$ cat src/rtl/conv_pkg.sv
// Shared constants for the convolution frame sequencer: state encodings,
// Gaussian/Sobel kernels, normalisation constants, accumulator widths.
// Optional Sobel pass is selected with the CONV_SOBEL_PASS_EN macro.
package conv_pkg;

    typedef logic [3:0] state_t;

    localparam state_t ST_IDLE    = 4'd0;
    localparam state_t ST_LOAD    = 4'd1;
    localparam state_t ST_G_TAP   = 4'd2;
    localparam state_t ST_G_DRAIN = 4'd3;
    localparam state_t ST_G_WB    = 4'd4;
    localparam state_t ST_S_TAP   = 4'd5;
    localparam state_t ST_S_DRAIN = 4'd6;
    localparam state_t ST_S_WB    = 4'd7;
    localparam state_t ST_DONE    = 4'd8;

    localparam int unsigned GACC_W  = 16;
    localparam int unsigned SACC_W  = 12;
    localparam int unsigned GPROD_W = 23;

    localparam logic [6:0]  GAUSS_RECIP = 7'd103;
    localparam int unsigned GAUSS_SHIFT = 14;

    localparam logic [3:0] GAUSS_COEF [0:24] = '{
        4'd2, 4'd4,  4'd5,  4'd4,  4'd2,
        4'd4, 4'd9,  4'd12, 4'd9,  4'd4,
        4'd5, 4'd12, 4'd15, 4'd12, 4'd5,
        4'd4, 4'd9,  4'd12, 4'd9,  4'd4,
        4'd2, 4'd4,  4'd5,  4'd4,  4'd2
    };

    localparam logic signed [SACC_W-1:0] SOBEL_GX [0:8] = '{
        -12'sd1, 12'sd0, 12'sd1,
        -12'sd2, 12'sd0, 12'sd2,
        -12'sd1, 12'sd0, 12'sd1
    };

    localparam logic signed [SACC_W-1:0] SOBEL_GY [0:8] = '{
        -12'sd1, -12'sd2, -12'sd1,
         12'sd0,  12'sd0,  12'sd0,
         12'sd1,  12'sd2,  12'sd1
    };

    // Saturate a wide unsigned value to an 8-bit pixel.
    function automatic logic [7:0] sat8(input logic [GPROD_W-1:0] v);
        if (v > GPROD_W'(255))
            return 8'hFF;
        else
            return v[7:0];
    endfunction

endpackage

$ cat src/rtl/conv_tap_addr_gen.sv
// Kernel tap walker: row-major tap counter over a (2R+1)^2 window around a
// centre pixel, producing border-replicated (clamped) read coordinates.
module conv_tap_addr_gen #(
    parameter int unsigned RADIUS = 2,
    parameter int unsigned IMG_H  = 20,
    parameter int unsigned IMG_W  = 20,
    parameter int unsigned ADDR_W = 5,
    parameter int unsigned TAP_W  = 5
) (
    input  logic              clk_i,
    input  logic              rst_ni,
    input  logic              adv_i,
    input  logic [ADDR_W-1:0] cx_i,
    input  logic [ADDR_W-1:0] cy_i,
    output logic [TAP_W-1:0]  tap_o,
    output logic              last_o,
    output logic [ADDR_W-1:0] rx_o,
    output logic [ADDR_W-1:0] ry_o
);

    localparam int unsigned KSIZE = 2 * RADIUS + 1;
    localparam int unsigned NTAPS = KSIZE * KSIZE;
    localparam int unsigned CW    = $clog2(KSIZE);
    localparam int unsigned SW    = ADDR_W + 2;

    logic [TAP_W-1:0] tap_q, tap_d;
    logic [CW-1:0]    col_q, col_d;
    logic [CW-1:0]    row_q, row_d;

    // centre + (k - R), clamped to [0, lim-1]
    function automatic logic [ADDR_W-1:0] clamp(input logic [ADDR_W-1:0] c,
                                                input logic [CW-1:0] k,
                                                input int unsigned lim);
        logic signed [SW-1:0] s;
        s = $signed({2'b00, c}) + $signed({{(SW-CW){1'b0}}, k}) - $signed(SW'(RADIUS));
        if (s[SW-1])
            return '0;
        else if (s > $signed(SW'(lim - 1)))
            return ADDR_W'(lim - 1);
        else
            return s[ADDR_W-1:0];
    endfunction

    assign tap_o  = tap_q;
    assign last_o = (tap_q == TAP_W'(NTAPS - 1));
    assign rx_o   = clamp(cx_i, col_q, IMG_W);
    assign ry_o   = clamp(cy_i, row_q, IMG_H);

    // Advance tap/column/row counters, wrapping after the last tap.
    always_comb begin
        tap_d = tap_q;
        col_d = col_q;
        row_d = row_q;
        if (adv_i) begin
            if (last_o) begin
                tap_d = '0;
                col_d = '0;
                row_d = '0;
            end else begin
                tap_d = tap_q + 1'b1;
                if (col_q == CW'(KSIZE - 1)) begin
                    col_d = '0;
                    row_d = row_q + 1'b1;
                end else begin
                    col_d = col_q + 1'b1;
                end
            end
        end
    end

    // Tap counter registers.
    always_ff @(posedge clk_i or negedge rst_ni) begin
        if (!rst_ni) begin
            tap_q <= '0;
            col_q <= '0;
            row_q <= '0;
        end else begin
            tap_q <= tap_d;
            col_q <= col_d;
            row_q <= row_d;
        end
    end

endmodule

$ cat src/rtl/conv_frame_sequencer.sv
// Frame sequencer: loads a raster frame into an external buffer, runs a 5x5
// Gaussian pass into a second buffer and, when CONV_SOBEL_PASS_EN is defined,
// a 3x3 Sobel magnitude pass over the Gaussian buffer. Without the macro the
// Gaussian results are streamed on out_* directly.
module conv_frame_sequencer
    import conv_pkg::*;
#(
    parameter int unsigned IMG_H  = 20,
    parameter int unsigned IMG_W  = 20,
    parameter int unsigned ADDR_W = 5
) (
    input  logic              clk,
    input  logic              reset,
    input  logic              start,
    input  logic              pix_valid,
    output logic              pix_ready,
    input  logic [7:0]        pix_data,
    output logic              buf_we,
    output logic              buf_wsel,
    output logic [ADDR_W-1:0] buf_wx,
    output logic [ADDR_W-1:0] buf_wy,
    output logic [7:0]        buf_wdata,
    output logic              buf_rsel,
    output logic [ADDR_W-1:0] buf_rx,
    output logic [ADDR_W-1:0] buf_ry,
    input  logic [7:0]        buf_rdata,
    output logic              out_valid,
    output logic [7:0]        out_data,
    output logic [ADDR_W-1:0] out_x,
    output logic [ADDR_W-1:0] out_y,
    output logic              busy,
    output logic              done
);

    state_t              state_q, state_d;
    logic [ADDR_W-1:0]   x_q, x_d, y_q, y_d;
    logic [GACC_W-1:0]   acc_q, acc_d;
    logic [4:0]          ptap_q, ptap_d;
    logic                we_q, we_d, wsel_q, wsel_d;
    logic [ADDR_W-1:0]   wx_q, wx_d, wy_q, wy_d;
    logic [7:0]          wdata_q, wdata_d;
    logic                ov_q, ov_d;
    logic [7:0]          od_q, od_d;
    logic [ADDR_W-1:0]   ox_q, ox_d, oy_q, oy_d;

    logic                step;
    logic                last_col, last_row, frame_end;

    logic                g_adv, g_last;
    logic [4:0]          g_tap;
    logic [ADDR_W-1:0]   g_rx, g_ry;
    logic [GACC_W-1:0]   g_term, g_sum;
    logic [GPROD_W-1:0]  g_prod;
    logic [7:0]          g_res;

    assign last_col  = (x_q == ADDR_W'(IMG_W - 1));
    assign last_row  = (y_q == ADDR_W'(IMG_H - 1));
    assign frame_end = last_col && last_row;

    assign g_adv = (state_q == ST_G_TAP);

    conv_tap_addr_gen #(
        .RADIUS (2),
        .IMG_H  (IMG_H),
        .IMG_W  (IMG_W),
        .ADDR_W (ADDR_W),
        .TAP_W  (5)
    ) u_g_gen (
        .clk_i  (clk),
        .rst_ni (reset),
        .adv_i  (g_adv),
        .cx_i   (x_q),
        .cy_i   (y_q),
        .tap_o  (g_tap),
        .last_o (g_last),
        .rx_o   (g_rx),
        .ry_o   (g_ry)
    );

    // Read data arriving now belongs to the tap issued last cycle (ptap_q).
    assign g_term = {8'd0, buf_rdata} * {12'd0, GAUSS_COEF[ptap_q]};
    assign g_sum  = acc_q + g_term;
    assign g_prod = {7'd0, g_sum} * {16'd0, GAUSS_RECIP};
    assign g_res  = sat8(g_prod >> GAUSS_SHIFT);

`ifdef CONV_SOBEL_PASS_EN
    logic signed [SACC_W-1:0] gx_q, gx_d, gy_q, gy_d;
    logic signed [SACC_W-1:0] s_pix, gx_sum, gy_sum;
    logic [SACC_W-1:0]        gx_abs, gy_abs;
    logic [SACC_W:0]          s_mag;
    logic [7:0]               s_res;
    logic                     s_adv, s_last;
    logic [3:0]               s_tap;
    logic [ADDR_W-1:0]        s_rx, s_ry;

    assign s_adv = (state_q == ST_S_TAP);

    conv_tap_addr_gen #(
        .RADIUS (1),
        .IMG_H  (IMG_H),
        .IMG_W  (IMG_W),
        .ADDR_W (ADDR_W),
        .TAP_W  (4)
    ) u_s_gen (
        .clk_i  (clk),
        .rst_ni (reset),
        .adv_i  (s_adv),
        .cx_i   (x_q),
        .cy_i   (y_q),
        .tap_o  (s_tap),
        .last_o (s_last),
        .rx_o   (s_rx),
        .ry_o   (s_ry)
    );

    assign s_pix  = $signed({4'd0, buf_rdata});
    assign gx_sum = gx_q + s_pix * SOBEL_GX[ptap_q[3:0]];
    assign gy_sum = gy_q + s_pix * SOBEL_GY[ptap_q[3:0]];
    assign gx_abs = gx_sum[SACC_W-1] ? SACC_W'(-gx_sum) : gx_sum;
    assign gy_abs = gy_sum[SACC_W-1] ? SACC_W'(-gy_sum) : gy_sum;
    assign s_mag  = {1'b0, gx_abs} + {1'b0, gy_abs};
    assign s_res  = sat8({10'd0, s_mag});
`endif

    assign pix_ready = (state_q == ST_LOAD);
    assign busy      = (state_q != ST_IDLE) && (state_q != ST_DONE);
    assign done      = (state_q == ST_DONE);
    assign buf_we    = we_q;
    assign buf_wsel  = wsel_q;
    assign buf_wx    = wx_q;
    assign buf_wy    = wy_q;
    assign buf_wdata = wdata_q;
    assign out_valid = ov_q;
    assign out_data  = od_q;
    assign out_x     = ox_q;
    assign out_y     = oy_q;

    // Read port: tap addresses only while a tap phase is issuing reads.
    always_comb begin
        buf_rsel = 1'b0;
        buf_rx   = '0;
        buf_ry   = '0;
        if (state_q == ST_G_TAP) begin
            buf_rx = g_rx;
            buf_ry = g_ry;
        end
`ifdef CONV_SOBEL_PASS_EN
        else if (state_q == ST_S_TAP) begin
            buf_rsel = 1'b1;
            buf_rx   = s_rx;
            buf_ry   = s_ry;
        end
`endif
    end

    // Next-state, accumulation and output-register load logic.
    always_comb begin
        state_d = state_q;
        x_d     = x_q;
        y_d     = y_q;
        acc_d   = acc_q;
        ptap_d  = g_tap;
        we_d    = 1'b0;
        wsel_d  = wsel_q;
        wx_d    = wx_q;
        wy_d    = wy_q;
        wdata_d = wdata_q;
        ov_d    = 1'b0;
        od_d    = od_q;
        ox_d    = ox_q;
        oy_d    = oy_q;
        step    = 1'b0;
`ifdef CONV_SOBEL_PASS_EN
        gx_d    = gx_q;
        gy_d    = gy_q;
        if (state_q == ST_S_TAP)
            ptap_d = {1'b0, s_tap};
`endif

        case (state_q)
            ST_IDLE: begin
                if (start) begin
                    state_d = ST_LOAD;
                    x_d     = '0;
                    y_d     = '0;
                end
            end
            ST_LOAD: begin
                if (pix_valid) begin
                    we_d    = 1'b1;
                    wsel_d  = 1'b0;
                    wx_d    = x_q;
                    wy_d    = y_q;
                    wdata_d = pix_data;
                    step    = 1'b1;
                    if (frame_end)
                        state_d = ST_G_TAP;
                end
            end
            ST_G_TAP: begin
                acc_d = (g_tap == 5'd0) ? '0 : g_sum;
                if (g_last)
                    state_d = ST_G_DRAIN;
            end
            ST_G_DRAIN: begin
                acc_d   = g_sum;
                we_d    = 1'b1;
                wsel_d  = 1'b1;
                wx_d    = x_q;
                wy_d    = y_q;
                wdata_d = g_res;
`ifndef CONV_SOBEL_PASS_EN
                ov_d    = 1'b1;
                od_d    = g_res;
                ox_d    = x_q;
                oy_d    = y_q;
`endif
                state_d = ST_G_WB;
            end
            ST_G_WB: begin
                step = 1'b1;
`ifdef CONV_SOBEL_PASS_EN
                state_d = frame_end ? ST_S_TAP : ST_G_TAP;
`else
                state_d = frame_end ? ST_DONE : ST_G_TAP;
`endif
            end
`ifdef CONV_SOBEL_PASS_EN
            ST_S_TAP: begin
                if (s_tap == 4'd0) begin
                    gx_d = '0;
                    gy_d = '0;
                end else begin
                    gx_d = gx_sum;
                    gy_d = gy_sum;
                end
                if (s_last)
                    state_d = ST_S_DRAIN;
            end
            ST_S_DRAIN: begin
                gx_d    = gx_sum;
                gy_d    = gy_sum;
                ov_d    = 1'b1;
                od_d    = s_res;
                ox_d    = x_q;
                oy_d    = y_q;
                state_d = ST_S_WB;
            end
            ST_S_WB: begin
                step    = 1'b1;
                state_d = frame_end ? ST_DONE : ST_S_TAP;
            end
`endif
            ST_DONE: state_d = ST_IDLE;
            default: state_d = ST_IDLE;
        endcase

        if (step) begin
            if (last_col) begin
                x_d = '0;
                y_d = last_row ? '0 : y_q + 1'b1;
            end else begin
                x_d = x_q + 1'b1;
            end
        end
    end

    // State, counters, accumulators and registered outputs.
    always_ff @(posedge clk or negedge reset) begin
        if (!reset) begin
            state_q <= ST_IDLE;
            x_q     <= '0;
            y_q     <= '0;
            acc_q   <= '0;
            ptap_q  <= '0;
            we_q    <= 1'b0;
            wsel_q  <= 1'b0;
            wx_q    <= '0;
            wy_q    <= '0;
            wdata_q <= '0;
            ov_q    <= 1'b0;
            od_q    <= '0;
            ox_q    <= '0;
            oy_q    <= '0;
`ifdef CONV_SOBEL_PASS_EN
            gx_q    <= '0;
            gy_q    <= '0;
`endif
        end else begin
            state_q <= state_d;
            x_q     <= x_d;
            y_q     <= y_d;
            acc_q   <= acc_d;
            ptap_q  <= ptap_d;
            we_q    <= we_d;
            wsel_q  <= wsel_d;
            wx_q    <= wx_d;
            wy_q    <= wy_d;
            wdata_q <= wdata_d;
            ov_q    <= ov_d;
            od_q    <= od_d;
            ox_q    <= ox_d;
            oy_q    <= oy_d;
`ifdef CONV_SOBEL_PASS_EN
            gx_q    <= gx_d;
            gy_q    <= gy_d;
`endif
        end
    end

endmodule
$ cat config.mk
export PLATFORM = asap7
export DESIGN_NAME = conv_frame_sequencer
export DESIGN_NICKNAME = d
export VERILOG_FILES = /design/src/rtl/conv_pkg.sv /design/src/rtl/conv_tap_addr_gen.sv /design/src/rtl/conv_frame_sequencer.sv
export SDC_FILE = /design/constraint.sdc
export NUM_CORES = 1
export LEC_CHECK = 0
export ABC_AREA = 0
export ABC_CLOCK_PERIOD_IN_PS = 1920
export BUFFER_PORTS_ARGS = -buffer_cell BUFx4_ASAP7_75t_R
export CORE_MARGIN = 2.5
export CORE_UTILIZATION = 40
export CORNER = WC
export DETAILED_ROUTE_END_ITERATION = 10
export PLACE_DENSITY = 0.6
export SLEW_MARGIN = 10
export SYNTH_ARGS = -nofsm -noshare
export SYNTH_HDL_FRONTEND = slang
export SYNTH_SLANG_ARGS = --single-unit
$ cat constraint.sdc
# times in ps, capacitances in fF
create_clock -name clk -period 1920 [get_ports clk]
set_input_delay 96 -clock clk [delete_from_list [all_inputs] [get_ports clk]]
set_output_delay 96 -clock clk [all_outputs]
set_load 10 [all_outputs]
==> impl_metrics.yaml, run 1 <==
status:
  outcome: "finished, final reports clean"
floorplan:
  die_w_um: 23.0
  rows: 65
  die_h_um: 23.0
  die_area_um2: 528
  fp.coreArea_um2: 315
  io_pins: 73
  initial_utilization: 0.411
critical_path:
  ff2ff_path_depth: 32
  worstPathArrival_ps: 1940
  path_class: "reg2reg"
  regToRegEndpoint: "buf_wdata[4]"
  critPathMaxFanout: 14
  required_ps: 2017
  endpoint_kind: "flop"
  max_stage_delay_ps: 141
  start_kind: "flop"
  rrSetupSlack_ps: 76
  crit_slowest_cell: "FAx1"
  r2r-start: "ptap_q[0]"
sta:
  report.final.hold_viol_count: 0
  setup-tns-final_ps: 0
  fin_crit_ps: 1844
  slew_headroom: 0.141
  maxClockFrequency_mhz: 542
  finalSetupViolCount: 0
  layout_setup_ws_ps: 76.3
  rsz0062_at_grt: "false"
  period_share: 0.960
  finClkSkew_ps: 9.03
  maxSlewViolCount: 0
  tightest_slew_ps: 275
pwr:
  vdd_drop_max_mv: 0.333
  p_per_area_nw_per_um2: 710
  leakage_nw: 1730
routing:
  drc: 0
  drt_iter0_markers: 293
  wl_m3_um: 1380
  first_pass_iters: 4
  m2Wirelength_um: 1090
  m4_length_um: 174
  ant_nets: 0
  post_drt_via_cell_ratio: 7.35
  drt-total-wl_um: 2730
  num_vias: 9560
  wl_per_cell_um: 2.10
finish:
  final_util: 0.459
  final_nets: 1231
  antenna_cells: 0
  syn_to_final_growth_pct: 11.9
  drive_gt1_frac: 0.359
  layout.cells.non_filler: 1300
  layout_common_cells: "INVx1 (139), DFFASRHQNx1 (85), TIEHIx1 (85)"
  final_common_cell: "INVx1"
  n_fill_cell: 1645
synth:
  ys_ff_latch: 85
  yosysTopAreaCell: "DFFASRHQNx1"
  yosys-top-cells-area: "DFFASRHQNx1 (25%), XNOR2x2 (8.2%), FAx1 (7.3%)"
  ys_warn_count: 1
  synth_area_per_cell_um2: 0.126
  synth_area_um2: 129
  ys_async_sr_fraction: 1.00
  yosysUniqueCellTypes: 48
  synthFlopType: "DFFASRHQNx1"
  syn-instance-count: 1022
  yosysTopAreaCellShare: 0.249
  ys_seq_area_frac: 0.249
clock_tree:
  clock-sinks: 85
  cts_resized: 0
  clk_latency_ps: 102
  htree_num_levels: 3
  cts_tree: "done"
  numCtsBuffers: 9
  clock-root-buffer: "BUFx4"
  clk_pin_slew_ps: 48
  clockBufferDepth: 2
placed_design:
  pre_cts_ws_ps: 52.0
  post-dp-hpwl_um: 2190
  numPortBuffers: 71
  place.gp.congestion: 0.569
  place_inst: 1268
worst_hold_path:
  hold_class: "in2async"
global_route:
  grt-ovfl-total: 0
  grt_max_degree: 59
  grt_pass1_wl_um: 4320
  grt_pass1_vias: 8417
  grt_use_total: 0.0613
job:
  max-cap-violations: 0
[metrics by stage]
step | area, µm² | total power (W) | hold slack, ps
after floorplan | 133 | 0.0000690 | 67.8
after global placement | 141 | 0.0000757 | 85.1
after detailed placement | 141 | 0.0000760 | 84.8
after CTS | 143 | 0.000102 | 29.5
after global routing | 145 | 0.000107 | 24.3
final | 145 | 0.000103 | 24.7
[area by class of cell]
| class | count | area [µm²] | share of cell area |
|---|---|---|---|
| multi-input combinational | 743 | 86.7 | 0.600 |
| sequential | 85 | 32.2 | 0.223 |
| timing repair buffer | 97 | 9.36 | 0.0648 |
| inverter | 143 | 6.40 | 0.0443 |
| tap | 130 | 3.79 | 0.0262 |
| tie | 86 | 3.76 | 0.0260 |
| clock inverter | 7 | 1.40 | 0.00968 |
| clock buffer | 9 | 0.919 | 0.00635 |
[critical path: cells and delay by family, from the launching register on]
kind	cells	cell delay, ps
DFF	1	139
AOI/OAI and AO/OA	8	355
adders and majority gates	5	410
and+or+nand+nor	10	486
xor gates and xnor gates	4	235
buffers and inverters	5	208
[report_power, final]
part	internal (W)	total (W)	switching (W)
clock network	0.00000894	0.0000264	0.0000175
registers	0.0000269	0.0000281	0.00000101
logic	0.0000218	0.0000482	0.0000248
[flip-flops by register name, indices dropped and copies added, names as in the netlist, 3 cells and up]
name,count
buf_wy,5
ptap_q,5
acc_q,16
buf_wdata,8
out_y,5
u_g_gen.row_q,3
y_q,5
buf_wx,5
x_q,5
u_g_gen.tap_o,5
state_q,4
out_x,5
out_data,8
u_g_gen.col_q,3
[routing by layer]
metal | share of wire | vias to the layer above | GRT usage
M6 | 0 | 0 | 0
M5 | 0.030 | 0 | 0.0156
M2 | 0.40 | 5463 | 0.142
M1 | - | 3600 | -
M3 | 0.51 | 426 | 0.125
M7 | 0 | - | 0
M4 | 0.064 | 71 | 0.0132
[how the worst max path moves through the flow]
stage,start,slack (ps),depth (start not counted),endpoint
after floorplan,ptap_q[2],128,35,out_data[7]
after global placement,ptap_q[3],64,30,buf_wdata[4]
after detailed placement,ptap_q[0],52,32,buf_wdata[4]
after CTS,ptap_q[3],49,32,buf_wdata[4]
after global routing,ptap_q[1],5,33,buf_wdata[4]
final,ptap_q[0],76,32,buf_wdata[4]
[synthesized netlist by cell type, types with 2 or more instances]
cell,n
AO22x1,18
NAND3x1,2
INVx4,3
BUFx6f,3
AO32x1,12
AOI221x1,2
NOR2x1,30
AO221x1,9
AND5x1,5
AND2x2,60
AOI21x1,13
OA22x2,17
OR4x1,8
OAI21x1,19
FAx1,46
XNOR2x2,66
AO211x2,4
AND3x1,49
OAI22x1,5
BUFx2,46
MAJx2,16
AO21x1,84
XOR2x2,18
DFFASRHQNx1,85
OA31x2,6
OR2x2,32
NAND2x1,59
AND4x1,20
INVx1,139
AOI22x1,5
AOI211x1,5
OA21x2,53
NOR3x1,4
OR5x1,5
OR3x1,39
OA211x2,23
[cells by family (layout without fill, tap and decap cells)]
kind of cell / Yosys count / in the layout / synth area share
DFF: 85 / 85 / 0.249
AOI/OAI and AO/OA: 280 / 280 / 0.253
and+or+nand+nor: 316 / 316 / 0.224
other: 2 / 86 / 0.000677
buffers and inverters: 192 / 256 / 0.0789
adders and majority gates: 62 / 62 / 0.0889
xor gates and xnor gates: 85 / 85 / 0.106
[timing repair]
action | 4_1_cts | 5_1_grt
hold buffers | 0 | 0
setup endpoints to repair | 0 | 16
setup buffers | 0 | 14
(Power assumes the default switching activity.)
==> inputs of run 2 (changes only) <==
--- a/config.mk
+++ b/config.mk
@@ -9,5 +9,5 @@
 export ABC_CLOCK_PERIOD_IN_PS = 1920
 export BUFFER_PORTS_ARGS = -buffer_cell BUFx4_ASAP7_75t_R
-export CORE_MARGIN = 2.5
+export CORE_MARGIN = 1
 export CORE_UTILIZATION = 40
 export CORNER = WC
==> constraint.sdc (replaced) <==
# times in ps, capacitances in fF
create_clock -name clk -period 1920 [get_ports clk]
set_input_delay 480 -clock clk [delete_from_list [all_inputs] [get_ports clk]]
set_output_delay 480 -clock clk [all_outputs]
set_load 10 [all_outputs]
==> run 2 against run 1 <==
Global-route usage rose by 1.9 points. Sequential share of layout area fell by 1.0 points. Critical path depth rose by 1. Critical path type is now in2reg. Maximum frequency fell by 0.93%. Die area fell by 24%. Design area rose by 4.9%. Sequential power barely moved. Via count rose by 2.4%. Wire length fell by 2.9%. Largest cell class unchanged. Count of clock-buffer cells in the layout rose by 1. First-iteration DRC count rose by 12%. Sequential cell count did not move.
==> impl_metrics.yaml, run 2 (synthesized netlist as in run 1, its figures left out) <==
finish:
  layout_common_cells: "INVx1 (138), BUFx2 (104), DFFASRHQNx1 (85), TIEHIx1 (85), AO21x1 (84)"
  drive_gt1_frac: 0.409
  final_common_cell: "INVx1"
  final_util: 0.474
  antenna_cells: 0
  multi_input_area_um2: 87.0
  top_register: "acc_q"
  syn_to_final_growth_pct: 17.3
  ff_latch_area_um2: 32.2
  n_fill_cell: 1764
  largest_reg_flops: 16
  final_nets: 1325
routing:
  drt_iter0_markers: 328
  wl_per_cell_um: 1.90
  first_pass_iters: 4
  drt-total-wl_um: 2650
  post_drt_via_cell_ratio: 7.02
  ant_nets: 0
  drc: 0
  num_vias: 9794
placed_design:
  post-dp-hpwl_um: 2150
  place.gp.congestion: 0.563
  numPortBuffers: 71
pwr:
  leakage_nw: 1900
  vdd_drop_max_mv: 0.406
  p_per_area_nw_per_um2: 698
global_route:
  grt_pass1_vias: 9116
  grt_pass1_wl_um: 4310
  grt-ovfl-total: 0
  grt_use_total: 0.0803
  grt_max_degree: 52
critical_path:
  critical_path_cell_count: 33
  required_ps: 1990
  crit_buf_inv: 7
  ff2ff_path_depth: 35
  regToRegEndpoint: "buf_wdata[4]"
  cp_top_family: "adder cells"
  crit_path_frequent_cell: "FAx1"
  rrSetupSlack_ps: 120
  max_stage_delay_ps: 110
  cp-endpoint: "buf_wdata[4]"
  endpoint_kind: "flop"
  r2r-start: "ptap_q[2]"
  critPathMaxFanout: 14
  crit_path_start: "buf_rdata[1]"
  worstPathArrival_ps: 1931
  start_kind: "input port"
  path_class: "in2reg"
  crit_slowest_cell: "FAx1"
sta:
  fin_crit_ps: 1861
  period_share: 0.969
  maxClockFrequency_mhz: 537
  slew_headroom: 0.142
  maxSlewViolCount: 0
  finalSetupViolCount: 0
  report.final.hold_viol_count: 0
  rsz0062_at_grt: "false"
  tightest_slew_ps: 274
  setup-tns-final_ps: 0
  finClkSkew_ps: 8.50
status:
  outcome: "finished, final reports clean"
clock_tree:
  clk_latency_ps: 99
  cts_tree: "done"
  clock-root-buffer: "BUFx4"
  clk_pin_slew_ps: 47
  clockBufferDepth: 2
  clock-sinks: 85
  htree_num_levels: 3
  numCtsBuffers: 9
job:
  max-cap-violations: 0
floorplan:
  die_area_um2: 399
  die_h_um: 20.0
  io_pins: 73
  rows: 66
  fp.coreArea_um2: 319
  die_w_um: 20.0
  initial_utilization: 0.404
worst_hold_path:
  whs_path_depth: 1
  hold_class: "reg2reg"
run 2: through the flow:
| stage | power (W) | worst slack [ps] | hold slack, ps | std cells | cell area (µm²) |
|---|---|---|---|---|---|
| after detailed placement | 0.0000795 | -58.7 | 87.5 | 1377 | 149 |
| after global routing | 0.000110 | 0.338 | 89.8 | 1396 | 152 |
| after global placement | 0.0000793 | -42.9 | 87.9 | 1377 | 149 |
| after CTS | 0.000106 | 49.1 | 88.4 | 1393 | 151 |
| after floorplan | 0.0000691 | -2.42 | 81.0 | 1106 | 133 |
| final | 0.000106 | 59.1 | 88.7 | 1396 | 152 |
run 2: final cells by class:
class                      instances  area share
inverter                         143      0.0423
multi-input combinational        743       0.574
clock inverter                     6     0.00568
clock buffer                      10     0.00741
tap                              132      0.0254
tie                               86      0.0248
sequential                        85       0.213
timing repair buffer             191       0.107
run 2: power breakdown:
part / switching (W) / total (W) / leakage (nW) / internal (W)
clock network: 0.0000168 / 0.0000270 / 30.3 / 0.0000101
registers: 0.00000109 / 0.0000281 / 169 / 0.0000269
logic: 0.0000250 / 0.0000507 / 1700 / 0.0000239
total: 0.0000430 / 0.000106 / 1900 / 0.0000609
run 2: metal layers:
layer  wire [µm]  global-route usage  vias to the layer above
M1             -                   -                     3791
M2          1060               0.192                     5515
M3          1370               0.167                      429
M4           170              0.0125                       59
M5            58              0.0170                        0
M6             0                   0                        0
M7             0                   0                        -
run 2: worst min path at each step:
stage	startpoint	endpoint	slack (ps)
6_report	acc_q[6]	acc_q[6]	89
3_5_place_dp	acc_q[6]	acc_q[6]	87
4_1_cts	acc_q[6]	acc_q[6]	88
5_1_grt	acc_q[6]	acc_q[6]	90
2_1_floorplan	acc_q[6]	acc_q[6]	81
3_3_place_gp	acc_q[6]	acc_q[6]	88
run 2: timing repair:
action	4_1_cts	5_1_grt
hold buffers	0	0
endpoints found under the setup margin	0	3
resized for setup	0	0
setup buffers	0	3
==> inputs of run 3 (changes only) <==
Settings changed: CORE_UTILIZATION 40 to 60, PLACE_DENSITY 0.6 to 0.82.
==> run 3 against run 2 <==
Maximum frequency is 1.1% lower. Total power is 0.50% lower. Largest cell class unchanged. First-iteration DRC count is 33% lower. Count of clock-buffer cells in the layout stayed put. Largest power group unchanged.
==> impl_metrics.yaml, run 3 (synthesized netlist as in run 1, its figures left out) <==
clock_tree:
  htree_num_levels: 3
  clk_latency_ps: 100
  clock-sinks: 85
  cts_tree: "done"
  numCtsBuffers: 9
  clock-root-buffer: "BUFx4"
  clockBufferDepth: 2
  clk_pin_slew_ps: 41
finish:
  final_util: 0.713
  final_nets: 1334
  n_fill_cell: 1117
  top_register: "acc_q"
  syn_to_final_growth_pct: 17.8
  drive_gt1_frac: 0.416
  fin_area_um2: 152
  layout_common_cells: "INVx1 (136), BUFx2 (111), DFFASRHQNx1 (85), TIEHIx1 (85), AO21x1 (84)"
  largest_reg_flops: 16
  antenna_cells: 0
  final_common_cell: "INVx1"
critical_path:
  required_ps: 2011
  path_class: "in2reg"
  crit_path_start: "buf_rdata[1]"
  rrSetupSlack_ps: 103
  worstPathArrival_ps: 1974
  crit_slowest_cell: "FAx1"
  ff2ff_path_depth: 34
  r2r-start: "ptap_q[2]"
  start_kind: "input port"
  endpoint_kind: "flop"
  cp-endpoint: "out_data[6]"
  max_stage_delay_ps: 132
  crit_path_frequent_cell: "FAx1"
  critPathMaxFanout: 4
  regToRegEndpoint: "out_data[6]"
routing:
  wl_per_cell_um: 1.81
  drt_iter0_markers: 219
  num_vias: 10069
  first_pass_iters: 4
  ant_nets: 0
  post_drt_via_cell_ratio: 7.29
  drt-total-wl_um: 2510
  drc: 0
sta:
  maxSlewViolCount: 0
  report.final.hold_viol_count: 0
  maxClockFrequency_mhz: 531
  fin_crit_ps: 1882
  period_share: 0.980
  finalSetupViolCount: 0
  setup-tns-final_ps: 0
  slew_headroom: 0.163
  tightest_slew_ps: 268
  finClkSkew_ps: 7.37
floorplan:
  fp.coreArea_um2: 213
  initial_utilization: 0.606
  die_h_um: 16.7
  die_area_um2: 278
  die_w_um: 16.7
  io_pins: 73
  rows: 54
worst_hold_path:
  hold_start: "acc_q[6]"
  hold_class: "reg2reg"
global_route:
  grt_pass1_vias: 9086
  grt_pass1_wl_um: 4120
  grt-ovfl-total: 0
  grt_max_degree: 60
  grt_use_total: 0.108
placed_design:
  place.gp.congestion: 0.599
  place_area_um2: 148
  numPortBuffers: 71
  post-dp-hpwl_um: 2020
pwr:
  p_per_area_nw_per_um2: 692
  leakage_nw: 1930
  power_w: 0.000105
  vdd_drop_max_mv: 0.509
job:
  max-cap-violations: 0
status:
  outcome: "finished, final reports clean"
## run 3: worst max-delay path: cells and delay by family
kind,cells,cell delay (ps)
fa+ha+maj,6,477
buf+inv,7,223
simple gates,7,262
compound gates,6,197
xor+xnor,6,330
## run 3: worst min-delay path by stage
stage / to / slack (ps) / cells after the start
after floorplan: acc_q[6] / 81 / 1
after global placement: acc_q[6] / 83 / 1
after detailed placement: acc_q[6] / 85 / 1
after CTS: acc_q[6] / 86 / 1
after global routing: acc_q[6] / 90 / 1
final: acc_q[6] / 87 / 1
## run 3: metrics by stage
stage	instances	worst slack [ps]	hold slack (ps)
floorplan	1106	-2.42	81.0
global placement	1347	-60.6	83.5
detailed placement	1347	-94.3	85.0
CTS	1363	11.4	85.9
global route	1381	-7.49	89.8
finish	1381	37.6	87.2
## run 3: power by group
part	total [W]	leakage (nW)	switching, W	internal, W
clock	0.0000261	29.8	0.0000161	0.00000998
sequential	0.0000281	169	0.00000104	0.0000269
combinational	0.0000511	1730	0.0000253	0.0000240
total	0.000105	1930	0.0000424	0.0000609
## run 3: cell type report
type / count / area, µm² / share of cell area
timing repair buffer: 200 / 17.0 / 0.112
multi-input combinational: 743 / 87.4 / 0.574
tie: 86 / 3.76 / 0.0247
tap: 108 / 3.15 / 0.0207
inverter: 143 / 6.44 / 0.0424
sequential: 85 / 32.2 / 0.212
clock buffer: 10 / 1.12 / 0.00738
clock inverter: 6 / 1.01 / 0.00661
## run 3: layer usage
metal | up-vias | wire length [µm] | track usage
M5 | 0 | 42 | 0.0155
M3 | 590 | 1350 | 0.235
M6 | 0 | 0 | 0
M1 | 3811 | - | -
M7 | - | 0 | 0
M2 | 5601 | 868 | 0.251
M4 | 67 | 241 | 0.0202
## run 3: what timing repair did
action / in CTS / in global routing
resized for setup: 0 / 13
hold buffers: 0 / 0
setup buffers: 0 / 14
hold endpoints to repair: 0 / 0
setup endpoints to repair: 0 / 16
